**src/rtl/bus_sched_if.sv**
```systemverilog
// ============================================================================
// Module      : bus_sched_if
// Description : Request/grant bundle between bus masters and the bus_sched
//               arbiter.
// Revision    : 1.0 - initial release
// ============================================================================
`default_nettype none

interface bus_sched_if #(
  parameter int NREQ = 8
);
  logic [NREQ-1:0] bus_req;
  logic            bus_rd;
  logic            bus_wr;
  logic            bus_ready;
  logic [NREQ-1:0] bus_ack;
  logic [2:0]      bus_owner;
  logic            bus_owner_vld;
  logic            bus_timeout;

  modport master (
    output bus_req, bus_rd, bus_wr, bus_ready,
    input  bus_ack, bus_owner, bus_owner_vld, bus_timeout
  );

  modport slave (
    input  bus_req, bus_rd, bus_wr, bus_ready,
    output bus_ack, bus_owner, bus_owner_vld, bus_timeout
  );
endinterface

`default_nettype wire

```
**src/rtl/bus_sched.sv**
```systemverilog
// ============================================================================
// Module      : bus_sched
// Description : Registered grant-holding bus arbiter with one idle turnaround
//               cycle between owners and a stalled-transfer watchdog.
//               Define BUS_SCHED_RR_EN for round-robin, else fixed priority.
// Revision    : 1.0 - initial release
// ============================================================================
`default_nettype none

module bus_sched #(
  parameter int NREQ    = 8,
  parameter int TIMEOUT = 255
) (
  input  logic         clk,
  input  logic         rst,
  bus_sched_if.slave   bus
);

  localparam logic [1:0]      c_idle      = 2'd0;
  localparam logic [1:0]      c_owned     = 2'd1;
  localparam logic [1:0]      c_turn      = 2'd2;
  localparam logic [7:0]      c_wdog_last = 8'(TIMEOUT - 1);
  localparam bit              c_wdog_en   = (TIMEOUT != 0);
  localparam logic [NREQ-1:0] c_one       = {{(NREQ-1){1'b0}}, 1'b1};

  logic [1:0]      r_state;
  logic [NREQ-1:0] r_ack;
  logic [2:0]      r_owner;
  logic            r_vld;
  logic            r_timeout;
  logic [7:0]      r_wdog;
  logic [2:0]      r_last;

  logic [7:0]      w_req8;
  logic [2:0]      w_idx;
  logic [2:0]      w_win;
  logic            w_found;
  logic            w_owner_req;
  logic            w_stall;
  logic            w_fire;

  assign w_req8      = 8'(bus.bus_req);
  assign w_owner_req = |(bus.bus_req & r_ack);
  assign w_stall     = (bus.bus_rd | bus.bus_wr) & ~bus.bus_ready;
  assign w_fire      = c_wdog_en && w_stall && (r_wdog == c_wdog_last);

  // Loops run from lowest to highest priority so the last hit is the winner.
  always_comb begin
    w_found = 1'b0;
    w_win   = 3'd0;
    w_idx   = 3'd0;
`ifdef BUS_SCHED_RR_EN
    for (int k = NREQ; k >= 1; k--) begin
      w_idx = 3'((int'(r_last) + k) % NREQ);
      if (w_req8[w_idx]) begin
        w_found = 1'b1;
        w_win   = w_idx;
      end
    end
`else
    for (int i = NREQ - 1; i >= 0; i--) begin
      w_idx = 3'(i);
      if (w_req8[w_idx]) begin
        w_found = 1'b1;
        w_win   = w_idx;
      end
    end
`endif
  end

  always_ff @(posedge clk or posedge rst) begin
    if (rst) begin
      r_state   <= c_idle;
      r_ack     <= '0;
      r_owner   <= 3'd0;
      r_vld     <= 1'b0;
      r_timeout <= 1'b0;
      r_wdog    <= 8'd0;
      r_last    <= 3'(NREQ - 1);
    end else begin
      r_timeout <= 1'b0;
      case (r_state)
        c_owned: begin
          if (!w_owner_req || w_fire) begin
            r_state   <= c_turn;
            r_ack     <= '0;
            r_owner   <= 3'd0;
            r_vld     <= 1'b0;
            r_wdog    <= 8'd0;
            r_timeout <= w_owner_req;
          end else if (!w_stall) begin
            r_wdog <= 8'd0;
          end else if (r_wdog != 8'hFF) begin
            r_wdog <= r_wdog + 8'd1;
          end
        end
        // IDLE and TURN arbitrate identically; an illegal code falls in here too.
        default: begin
          r_wdog <= 8'd0;
          if (w_found) begin
            r_state <= c_owned;
            r_ack   <= c_one << w_win;
            r_owner <= w_win;
            r_vld   <= 1'b1;
            r_last  <= w_win;
          end else begin
            r_state <= c_idle;
            r_ack   <= '0;
            r_owner <= 3'd0;
            r_vld   <= 1'b0;
          end
        end
      endcase
    end
  end

  assign bus.bus_ack       = r_ack;
  assign bus.bus_owner     = r_owner;
  assign bus.bus_owner_vld = r_vld;
  assign bus.bus_timeout   = r_timeout;

endmodule

`default_nettype wire

```
**src/flat_wrapper.sv**
```systemverilog
// flat-port wrapper written by rule: the top's interface ports become plain ports
module bus_sched_flat 
#(
  parameter int NREQ    = 8,
  parameter int TIMEOUT = 255
)
  (clk, rst, bus_bus_req, bus_bus_rd, bus_bus_wr, bus_bus_ready, bus_bus_ack, bus_bus_owner, bus_bus_owner_vld, bus_bus_timeout);
  bus_sched_if #(.NREQ(NREQ)) bus_i ();
  input  logic clk;
  input  logic rst;
  input wire logic [$bits(bus_i.bus_req)-1:0] bus_bus_req;
  input wire logic [$bits(bus_i.bus_rd)-1:0] bus_bus_rd;
  input wire logic [$bits(bus_i.bus_wr)-1:0] bus_bus_wr;
  input wire logic [$bits(bus_i.bus_ready)-1:0] bus_bus_ready;
  output wire logic [$bits(bus_i.bus_ack)-1:0] bus_bus_ack;
  output wire logic [$bits(bus_i.bus_owner)-1:0] bus_bus_owner;
  output wire logic [$bits(bus_i.bus_owner_vld)-1:0] bus_bus_owner_vld;
  output wire logic [$bits(bus_i.bus_timeout)-1:0] bus_bus_timeout;
  assign bus_i.bus_req = bus_bus_req;
  assign bus_i.bus_rd = bus_bus_rd;
  assign bus_i.bus_wr = bus_bus_wr;
  assign bus_i.bus_ready = bus_bus_ready;
  assign bus_bus_ack = bus_i.bus_ack;
  assign bus_bus_owner = bus_i.bus_owner;
  assign bus_bus_owner_vld = bus_i.bus_owner_vld;
  assign bus_bus_timeout = bus_i.bus_timeout;
  bus_sched #(.NREQ(NREQ), .TIMEOUT(TIMEOUT)) u_core (.clk(clk), .rst(rst), .bus(bus_i));
endmodule
```
**config.mk**
```make
export PLATFORM = asap7
export DESIGN_NAME = bus_sched_flat
export DESIGN_NICKNAME = d
export VERILOG_FILES = /design/src/rtl/bus_sched_if.sv /design/src/rtl/bus_sched.sv /design/src/flat_wrapper.sv
export SDC_FILE = /design/constraint.sdc
export NUM_CORES = 1
export LEC_CHECK = 0
export BUFFER_PORTS_ARGS = -buffer_cell BUFx2_ASAP7_75t_R
export CAP_MARGIN = 20
export CORE_ASPECT_RATIO = 0.7
export CORE_MARGIN = 3
export CORE_UTILIZATION = 49
export CORNER = BC
export CTS_BUF_LIST = BUFx8_ASAP7_75t_R
export DETAILED_ROUTE_END_ITERATION = 6
export GPL_TIMING_DRIVEN = 0
export PLACE_DENSITY = 0.72
export RECOVER_POWER = 100
export SLEW_MARGIN = 20
export SYNTH_ARGS = -nofsm -noshare
export SYNTH_HDL_FRONTEND = slang
export SYNTH_SLANG_ARGS = --single-unit
export TNS_END_PERCENT = 10
```
**constraint.sdc**
```tcl
# times in ps, capacitances in fF
create_clock -name clk -period 227 [get_ports clk]
set_clock_uncertainty 15 [all_clocks]
set_input_delay 0 -clock clk [delete_from_list [all_inputs] [get_ports clk]]
set_output_delay 0 -clock clk [all_outputs]
set_load 5 [all_outputs]
```
* Word level (Yosys, flattened, before mapping) *
Cells that the tools add are included.

cells by class
  bitwise gates (word level) = 4
  reductions and logical operators = 4
  add/subtract/negate cells = 1
  shift-type cells = 1
  equal/unequal tests = 5
  mux-type cells = 34

operators by type and width
  cell                   number
  $mux W8                7
  $mux W3                11
  $mux W1                14
  $add A8 B1 Y8 const B  1
  $and A8 B8 Y8          1
  $eq A8 B8 Y1 const B   1
  $ne A8 B8 Y1 const B   1
  $reduce_or A8 Y1       1
  $shl A1 B3 Y8 const A  1
  $mux W2                2
  $ne A4 B4 Y1 const B   1
  $eq A2 B1 Y1 const B   1
  $ne A2 B1 Y1 const B   1
  $and A1 B1 Y1          1
  $logic_and A1 B1 Y1    1
  $logic_not A1 Y1       1
  $logic_or A1 B1 Y1     1
  $not A1 Y1             1
  $or A1 B1 Y1           1

word-level totals
  logic and storage cells = 55
  flip-flop bits (word level) = 23

* Longest topological paths before layout *
Gate-level depths: netlist (run 1).

  depth in word-level cells = 11
  gate-level depth with buffers = 7
  gate-level depth less buffers = 5

* Worst setup path before layout (run 1) *
OpenSTA, ideal clock, no wires.

  kind = register -> register
  start = register u_core.r_wdog[0]
  end = register u_core.r_wdog[5]
  period minus slack after synthesis = 203.5 ps
  buffers on the path = 1
  cell stages (with the launch flop) = 7
  data required time = 197.1 ps
  path slack = 23.5 ps
  arrival = 173.6 ps
  cells stage by stage = DFFASRHQNx1 BUFx3 OR3x1 OR2x2 OR3x1 XOR2x2 AND3x1

on the way
  longest elaborated chain between the ends = 5
  elaborated cells on any way between the ends = 10

ends and longest elaborated chain
  element                                                RTL line                          text
  from (decl)                                            bus_sched.sv:31                   logic [7:0] r_wdog;
  from (signal assigned)                                 bus_sched.sv:94                   r_wdog <= r_wdog + 8'd1;
  $add A8 B1 Y8 / $eq A8 B8 Y1 (equally long branches)   bus_sched.sv:94, bus_sched.sv:45
  $mux W8 / $logic_and A1 B1 Y1 (equally long branches)  bus_sched.sv:93, bus_sched.sv:45
  $mux W8 / $logic_or A1 B1 Y1 (equally long branches)   bus_sched.sv:91, bus_sched.sv:84
  $mux W8                                                bus_sched.sv:84                   if (!w_owner_req || w_fire) begin
  $mux W8                                                bus_sched.sv:82                   case (r_state)

Several ways; a longest one is shown, not always the timed one. The select of a mux whose other input is x is not followed.
A chain may end at the register's enable or synchronous reset.

* Worst setup path after layout (run 1) *
  start = register u_core.r_wdog[6]
  end = register u_core.r_ack[1], in the netlist u_core.bus.bus_ack[1]

on the way
  longest elaborated chain between the ends = 4

ends and longest elaborated chain
  element                        RTL line          text
  $eq A8 B8 Y1                   bus_sched.sv:45   assign w_fire = c_wdog_en && w_stall && (r_wdog == c_wdog_last);
  $logic_and A1 B1 Y1            bus_sched.sv:45
  $logic_or A1 B1 Y1             bus_sched.sv:84
  $ne A2 B1 Y1 (no source line)  -
  to (signal assigned)           bus_sched.sv:102  r_ack <= c_one << w_win;
  to (decl)                      bus_sched.sv:27   logic [NREQ-1:0] r_ack;

Every way passes these cells.

==> key figures, run 1 <==
Power
  • Static power due to leakage: 10.5 nW
  • Ratio of total power to cell area: 19,000 mW/mm2
  • Worst voltage drop across the vdd grid: 6580 uV

Logic synthesis
  • Yosys reg bits: 22
  • Leading cell type by number of instances after synthesis: DFFASRHQNx1
  • Share of the yosys chip area belonging to registers: 50.0%
  • Top cells by count, synth: DFFASRHQNx1 (22), INVx1 (18), AO22x1 (7)
  • Yosys Warn Count: 1
  • Library cell with the largest summed area after synthesis: DFFASRHQNx1
  • Flip-flop cell with the highest count after synthesis: DFFASRHQNx1
  • Distinct cells, synth: 24
  • Area of the mapped netlist: 16.7 um2
  • Mean instance size in the synthesized netlist: 0.143 um2
  • Share of async-settable or async-resettable flops after synthesis: 100%
  • Proportion of netlist area held by the largest area contributor: 50.0%
  • Number of cells produced by synthesis: 117
  • Cell types with the largest area share after synthesis: DFFASRHQNx1 (50%), AO22x1 (5.5%), INVx1 (4.7%), AO32x1 (4.2%), NAND2x1 (3.1%)

Drt
  • Number of iterations in the first detailed-routing pass: 3
  • Number of remaining DRC errors: 0
  • First-iteration detailed-routing DRC count: 33
  • Detail-routed net length per standard cell: 1.81 um
  • Detailed-route vias per instance: 6.20
  • Routed M4 length: 62 um
  • M2 WL: 136 um
  • DR vias: 1,365
  • Detailed Route WL: 398 um
  • M3 WL: 174 um
  • Antenna violation net count after detailed routing: 0

Global route
  • Congestion Overflow GR: 0
  • Vias in the first global route: 1,285
  • Overall fraction of global-route tracks in use: 3.42%
  • First-pass GRT wire length: 629 um
  • Maximum number of pins on one net before global-route repair: 23

Final layout
  • Area growth syn-to-layout: 34.8%
  • Multi-input combinational cell area: 6.69 um2
  • Fin nets: 200
  • Fill cell instance count of the final layout: 184
  • Antenna fix cells: 0
  • Share of layout cells above drive strength 1: 39.2%
  • FF+latch area: 8.34 um2

Worst hold path
  • Hold path startpoint: bus_bus_req[2]
  • Kind of path behind the tightest hold check: input pin to flip-flop
  • Worst hold path cell count: 4
  • Worst hold endpoint: u_core.bus.bus_owner[1]

Clocking
  • Total clock buffers created by CTS: 3
  • TritonCTS Sinks: 22
  • Post-CTS setup buffers: 0
  • Clock slew at reported path FFs: 12 ps
  • CTS root buffer: BUFx8
  • Number of hold buffers added after cts: 20
  • Resize count post-CTS: 0
  • Maximum clock insertion buffer count: 2
  • H-tree depth: 1
  • Worst-Skew Late Latency: 34 ps
  • TritonCTS clock tree: done

Setup path
  • Endpoint class of the critical path: flip-flop
  • Worst r2r dst: u_core.bus.bus_ack[1]
  • Critical-path maximum fanout: 10
  • R2R depth: 6
  • Worst setup slack for register-to-register paths: 8 ps
  • Crit Path Class: flip-flop to flip-flop
  • Beginning of the worst register-to-register path: u_core.r_wdog[6]
  • CP required: 243 ps
  • Setup crit start kind: flip-flop
  • Critical path data arrival time: 235 ps

STA
  • Final Hold Violating Endpoints: 0
  • Setup ws final: 7.67 ps
  • Worst slew pin tran: 134 ps
  • Final setup violation count: 0
  • WHS: 1.50 ps
  • RSZ-0062 raised after global routing: false
  • Pins over their slew limit: 0
  • Highest clock rate: 4560 MHz
  • Worst relative slew slack: 58.2%
  • Final sum of negative setup slack: 0 ps
  • Ratio of final minimum period to clock period: 96.6%
  • Final critical-path required period: 219 ps

Placed design
  • Pre-CTS setup slack: 14.9 ps
  • Estimated wirelength of the detail-placed design: 295 um
  • Count of port buffers added during placement: 24
  • Placer congestion estimate: 0.487

Floorplan
  • Die Span Y: 10.9 um
  • # IOs: 26
  • Rows: 17
  • Placeable core region: 31.7 um2
  • Die area: 141 um2
  • Starting density of the core: 52.6%
  • Die width: 13.0 um

Run status
  • Status: finished, final reports clean

Flow run
  • Maxcap violations: 0
[critical path, cell delays in order (launching register included)]
cell,delay (ps)
DFFASRHQNx1,52
OR4x1,37
OR4x1,31
OA211x2,27
BUFx6f,16
AO32x1,22
BUFx2,13
[where the power goes]
group	internal (mW)	total, mW	switching [mW]
Clock	0.0797	0.127	0.0471
Combinational	0.0712	0.171	0.0996
Sequential	0.123	0.131	0.00803
Total	0.274	0.428	0.155
[registers in the layout (all words and copies together), names as in the netlist]
register                cells
u_core.bus.bus_ack          8
u_core.r_wdog               8
u_core.bus.bus_owner        3
u_core.r_state              2
u_core.bus.bus_timeout      1
[per-stage QoR]
| step | util (%) | area [um2] | cells | power, mW |
|---|---|---|---|---|
| after floorplan | - | 17.6 | 138 | 0.255 |
| after global placement | 64.2 | 20.4 | 196 | 0.292 |
| final | 70.9 | 22.5 | 220 | 0.428 |
| after CTS | 71.0 | 22.5 | 220 | 0.430 |
| after detailed placement | 64.2 | 20.4 | 196 | 0.292 |
| after global routing | 70.9 | 22.5 | 220 | 0.442 |
[layout make-up]
| type | instances | share of cell area, % |
|---|---|---|
| tie | 22 | 4.28 |
| sequential | 22 | 37.1 |
| buffer | 5 | 2.07 |
| tap | 34 | 4.41 |
| multi-input combinational | 65 | 29.7 |
| clock buffer | 4 | 3.11 |
| timing repair buffer | 44 | 14.3 |
| inverter | 24 | 5.06 |
[cell usage in the layout, fill, tap and decap left out, drive strengths merged]
master     netlist  routed
OR2              3       3
AND4             4       4
AND5             1       1
INV             24      24
OA21             4       4
OA211            4       4
AO22             7       7
DFFASRHQN       22      22
NAND2            6       6
AND2             2       2
OAI21            3       3
AND3             5       5
BUF              5      53
AO32             6       6
AO21             3       3
XOR2             1       1
AOI21            1       1
TIEHI            1      22
NOR2             4       4
OR3              6       6
OR4              5       5
[kinds of logic after synthesis]
kind of cell	count (synthesis)	synth area share, %
flops	22	50.0
simple gates	36	19.8
compound gates	28	19.3
other cells	1	0.262
buf+inv	29	9.69
xor+xnor	1	0.961
[per-layer routing]
| metal | up-vias | global-route usage (%) | share of wire [%] |
|---|---|---|---|
| M2 | 747 | 6.70 | 34 |
| M1 | 519 | - | - |
| M3 | 81 | 6.18 | 44 |
| M5 | 0 | 1.29 | 6.3 |
| M6 | 0 | 0 | 0 |
| M4 | 18 | 2.73 | 16 |
| M7 | - | 0 | 0 |
[worst max-delay path by stage]
| stage | start | to | slack, ps |
|---|---|---|---|
| after floorplan | u_core.r_wdog[0] | u_core.r_wdog[5] | 24 |
| after global routing | u_core.r_wdog[6] | u_core.bus.bus_ack[1] | 3 |
| after global placement | u_core.r_wdog[1] | u_core.r_wdog[5] | 18 |
| final | u_core.r_wdog[6] | u_core.bus.bus_ack[1] | 8 |
| after CTS | u_core.r_wdog[6] | u_core.bus.bus_ack[1] | 9 |
| after detailed placement | u_core.r_wdog[1] | u_core.r_wdog[5] | 15 |
(Power assumes the default switching activity.)
==> run 2: changes to the inputs <==
clock period = 280 ps   (was 227 ps; I/O delays follow)
==> run 2 against run 1 <==
Compared with the run above:
- critical path depth did not move
- worst hold slack barely moved
- fmax fell by 3.5%
- setup slack improved by 45 ps
- clock power fell by 19%
- sequential power fell by 19%
- combinational power fell by 21%
- wire length did not move
- first-iteration DRC count did not move
- critical path type unchanged
- critical endpoint unchanged
- cell count did not move
- via count fell by 0.15%
- utilization fell by 0.23 points
==> key figures, run 2 (synthesis gave the netlist of run 1 again) <==
Worst hold path
  • Hold path startpoint: bus_bus_req[2]
  • Worst hold endpoint: u_core.bus.bus_owner[1]
  • Kind of path behind the tightest hold check: input pin to flip-flop
  • Worst hold path cell count: 4 (unchanged)

Clocking
  • Number of hold buffers added after cts: 20 (unchanged)
  • CTS root buffer: BUFx8
  • Maximum clock insertion buffer count: 2 (unchanged)
  • Clock slew at reported path FFs: 12 ps (about the same)
  • TritonCTS Sinks: 22 (unchanged)
  • Resize count post-CTS: 0 (unchanged)
  • Total clock buffers created by CTS: 3 (unchanged)
  • Worst-Skew Late Latency: 34 ps (about the same)
  • Post-CTS setup buffers: 0 (unchanged)
  • TritonCTS clock tree: done
  • H-tree depth: 1 (unchanged)

Setup path
  • Critical-path maximum fanout: 10 (unchanged)
  • Cell at the slowest stage of the critical path: DFFASRHQNx1
  • WP buf/inv: 2 (unchanged)
  • CP required: 296 ps (+53 ps)
  • Setup crit start kind: flip-flop
  • R2R depth: 6 (unchanged)
  • Largest delay share family, worst path: simple AND/OR/NAND/NOR gates
  • Crit path largest cell delay: 52 ps (about the same)
  • Beginning of the worst register-to-register path: u_core.r_wdog[6]
  • Endpoint class of the critical path: flip-flop
  • Critical path data arrival time: 243 ps (+8 ps)
  • Cell chain of the critical path: OR4x1 -> OR4x1 -> OA211x2 -> BUFx2 -> AO32x1 -> BUFx2
  • Crit Path Class: flip-flop to flip-flop
  • Worst r2r dst: u_core.bus.bus_ack[1]
  • Worst setup slack for register-to-register paths: 53 ps (+45 ps)

Global route
  • Overall fraction of global-route tracks in use: 3.42% (unchanged)
  • Vias in the first global route: 1,285 (unchanged)
  • Congestion Overflow GR: 0 (unchanged)
  • Maximum number of pins on one net before global-route repair: 23 (unchanged)
  • First-pass GRT wire length: 629 um (unchanged)

Power
  • Worst voltage drop across the vdd grid: 5320 uV (-19%)
  • Post-layout power: 344 uW (-20%)
  • Ratio of total power to cell area: 15,300 mW/mm2 (-19%)
  • Static power due to leakage: 10.4 nW (-1.1%)

Floorplan
  • Die area: 141 um2 (unchanged)
  • Die width: 13.0 um (unchanged)
  • Die Span Y: 10.9 um (unchanged)
  • Placeable core region: 31.7 um2 (unchanged)
  • Rows: 17 (unchanged)
  • Starting density of the core: 52.6% (unchanged)
  • # IOs: 26 (unchanged)

Placed design
  • Estimated wirelength of the detail-placed design: 295 um (unchanged)
  • Instance area at placement: 20.4 um2 (unchanged)
  • Placer congestion estimate: 0.487 (unchanged)
  • Count of port buffers added during placement: 24 (unchanged)

Final layout
  • Share of layout cells above drive strength 1: 39.2% (unchanged)
  • Fill cell instance count of the final layout: 184 (unchanged)
  • Post-Route Utilization: 70.7% (-0.23 points)
  • Area growth syn-to-layout: 34.3%
  • Commonest cells after routing, fill and taps aside: BUFx2 (47), DFFASRHQNx1 (22), TIEHIx1 (22)
  • Final standard cell area without fillers: 22.4 um2 (-0.32%)
  • Fin nets: 200 (unchanged)
  • Antenna fix cells: 0 (unchanged)
  • Most common cell after layout, fill and taps aside: BUFx2

Drt
  • Antenna violation net count after detailed routing: 0 (unchanged)
  • Number of iterations in the first detailed-routing pass: 3 (unchanged)
  • Detail-routed net length per standard cell: 1.81 um (unchanged)
  • Detailed Route WL: 398 um (unchanged)
  • Detailed-route vias per instance: 6.20 (-0.15%)
  • Number of remaining DRC errors: 0 (unchanged)
  • First-iteration detailed-routing DRC count: 33 (unchanged)
  • DR vias: 1,363 (-0.15%)

STA
  • Pins over their slew limit: 0 (unchanged)
  • Final Hold Violating Endpoints: 0 (unchanged)
  • Highest clock rate: 4400 MHz (-3.5%)
  • Ratio of final minimum period to clock period: 81.2% (-15 points)
  • Final sum of negative setup slack: 0 ps (unchanged)
  • RSZ-0062 raised after global routing: false
  • Worst slew pin tran: 134 ps (-0.000229 ps)
  • Final setup violation count: 0 (unchanged)
  • Worst relative slew slack: 58.2% (about the same)
  • Final critical-path required period: 227 ps (+7.93 ps)
  • WHS: 1.51 ps (+0.0102 ps)

Flow run
  • Maxcap violations: 0 (unchanged)

Run status
  • Status: finished, final reports clean
-- run 2: changes by cell type in the layout (fill, tap and decap cells not counted) --
cell and delta:
BUFx2 +1, BUFx6f -1
-- run 2: layout make-up --
type	count	area, um2	share of cell area [%]
sequential	22	8.34	37.2
multi-input combinational	65	6.69	29.8
timing repair buffer	44	3.21	14.3
inverter	24	1.14	5.07
tap	34	0.991	4.42
tie	22	0.962	4.29
clock buffer	4	0.700	3.12
buffer	5	0.394	1.76
-- run 2: tightest hold or removal path: stages --
cell and delay [ps]:
BUFx2 11, BUFx3 13, OR3x1 20, AO32x1 19
-- run 2: how the worst max path moves through the flow --
| stage | from | end | slack [ps] | cells past startpoint |
|---|---|---|---|---|
| 2_1_floorplan | u_core.r_wdog[0] | u_core.r_wdog[5] | 77 | 6 |
| 3_3_place_gp | u_core.r_wdog[1] | u_core.r_wdog[5] | 71 | 5 |
| 3_5_place_dp | u_core.r_wdog[1] | u_core.r_wdog[5] | 68 | 5 |
| 4_1_cts | u_core.r_wdog[6] | u_core.bus.bus_ack[1] | 62 | 6 |
| 5_1_grt | u_core.r_wdog[6] | u_core.bus.bus_ack[1] | 48 | 6 |
| 6_report | u_core.r_wdog[6] | u_core.bus.bus_ack[1] | 53 | 6 |
-- run 2: metal layers --
metal  GRT usage, %  vias up  wire length, um
M7                0        -                0
M6                0        0                0
M5             1.29        0               25
M4             2.73       18               62
M3             6.18       81              174
M2             6.70      745              136
M1                -      519                -
-- run 2: report_power, final --
part / leakage [nW] / internal (mW) / switching [mW]
logic: 7.48 / 0.0549 / 0.0803
clock network: 0.609 / 0.0646 / 0.0381
registers: 2.27 / 0.0995 / 0.00651
total: 10.4 / 0.219 / 0.125
-- run 2: per-stage QoR --
| step | setup WS [ps] | instances |
|---|---|---|
| final | 52.7 | 220 |
| after global routing | 47.8 | 220 |
| after CTS | 61.9 | 220 |
| after detailed placement | 67.9 | 196 |
| after global placement | 70.5 | 196 |
| after floorplan | 76.5 | 138 |
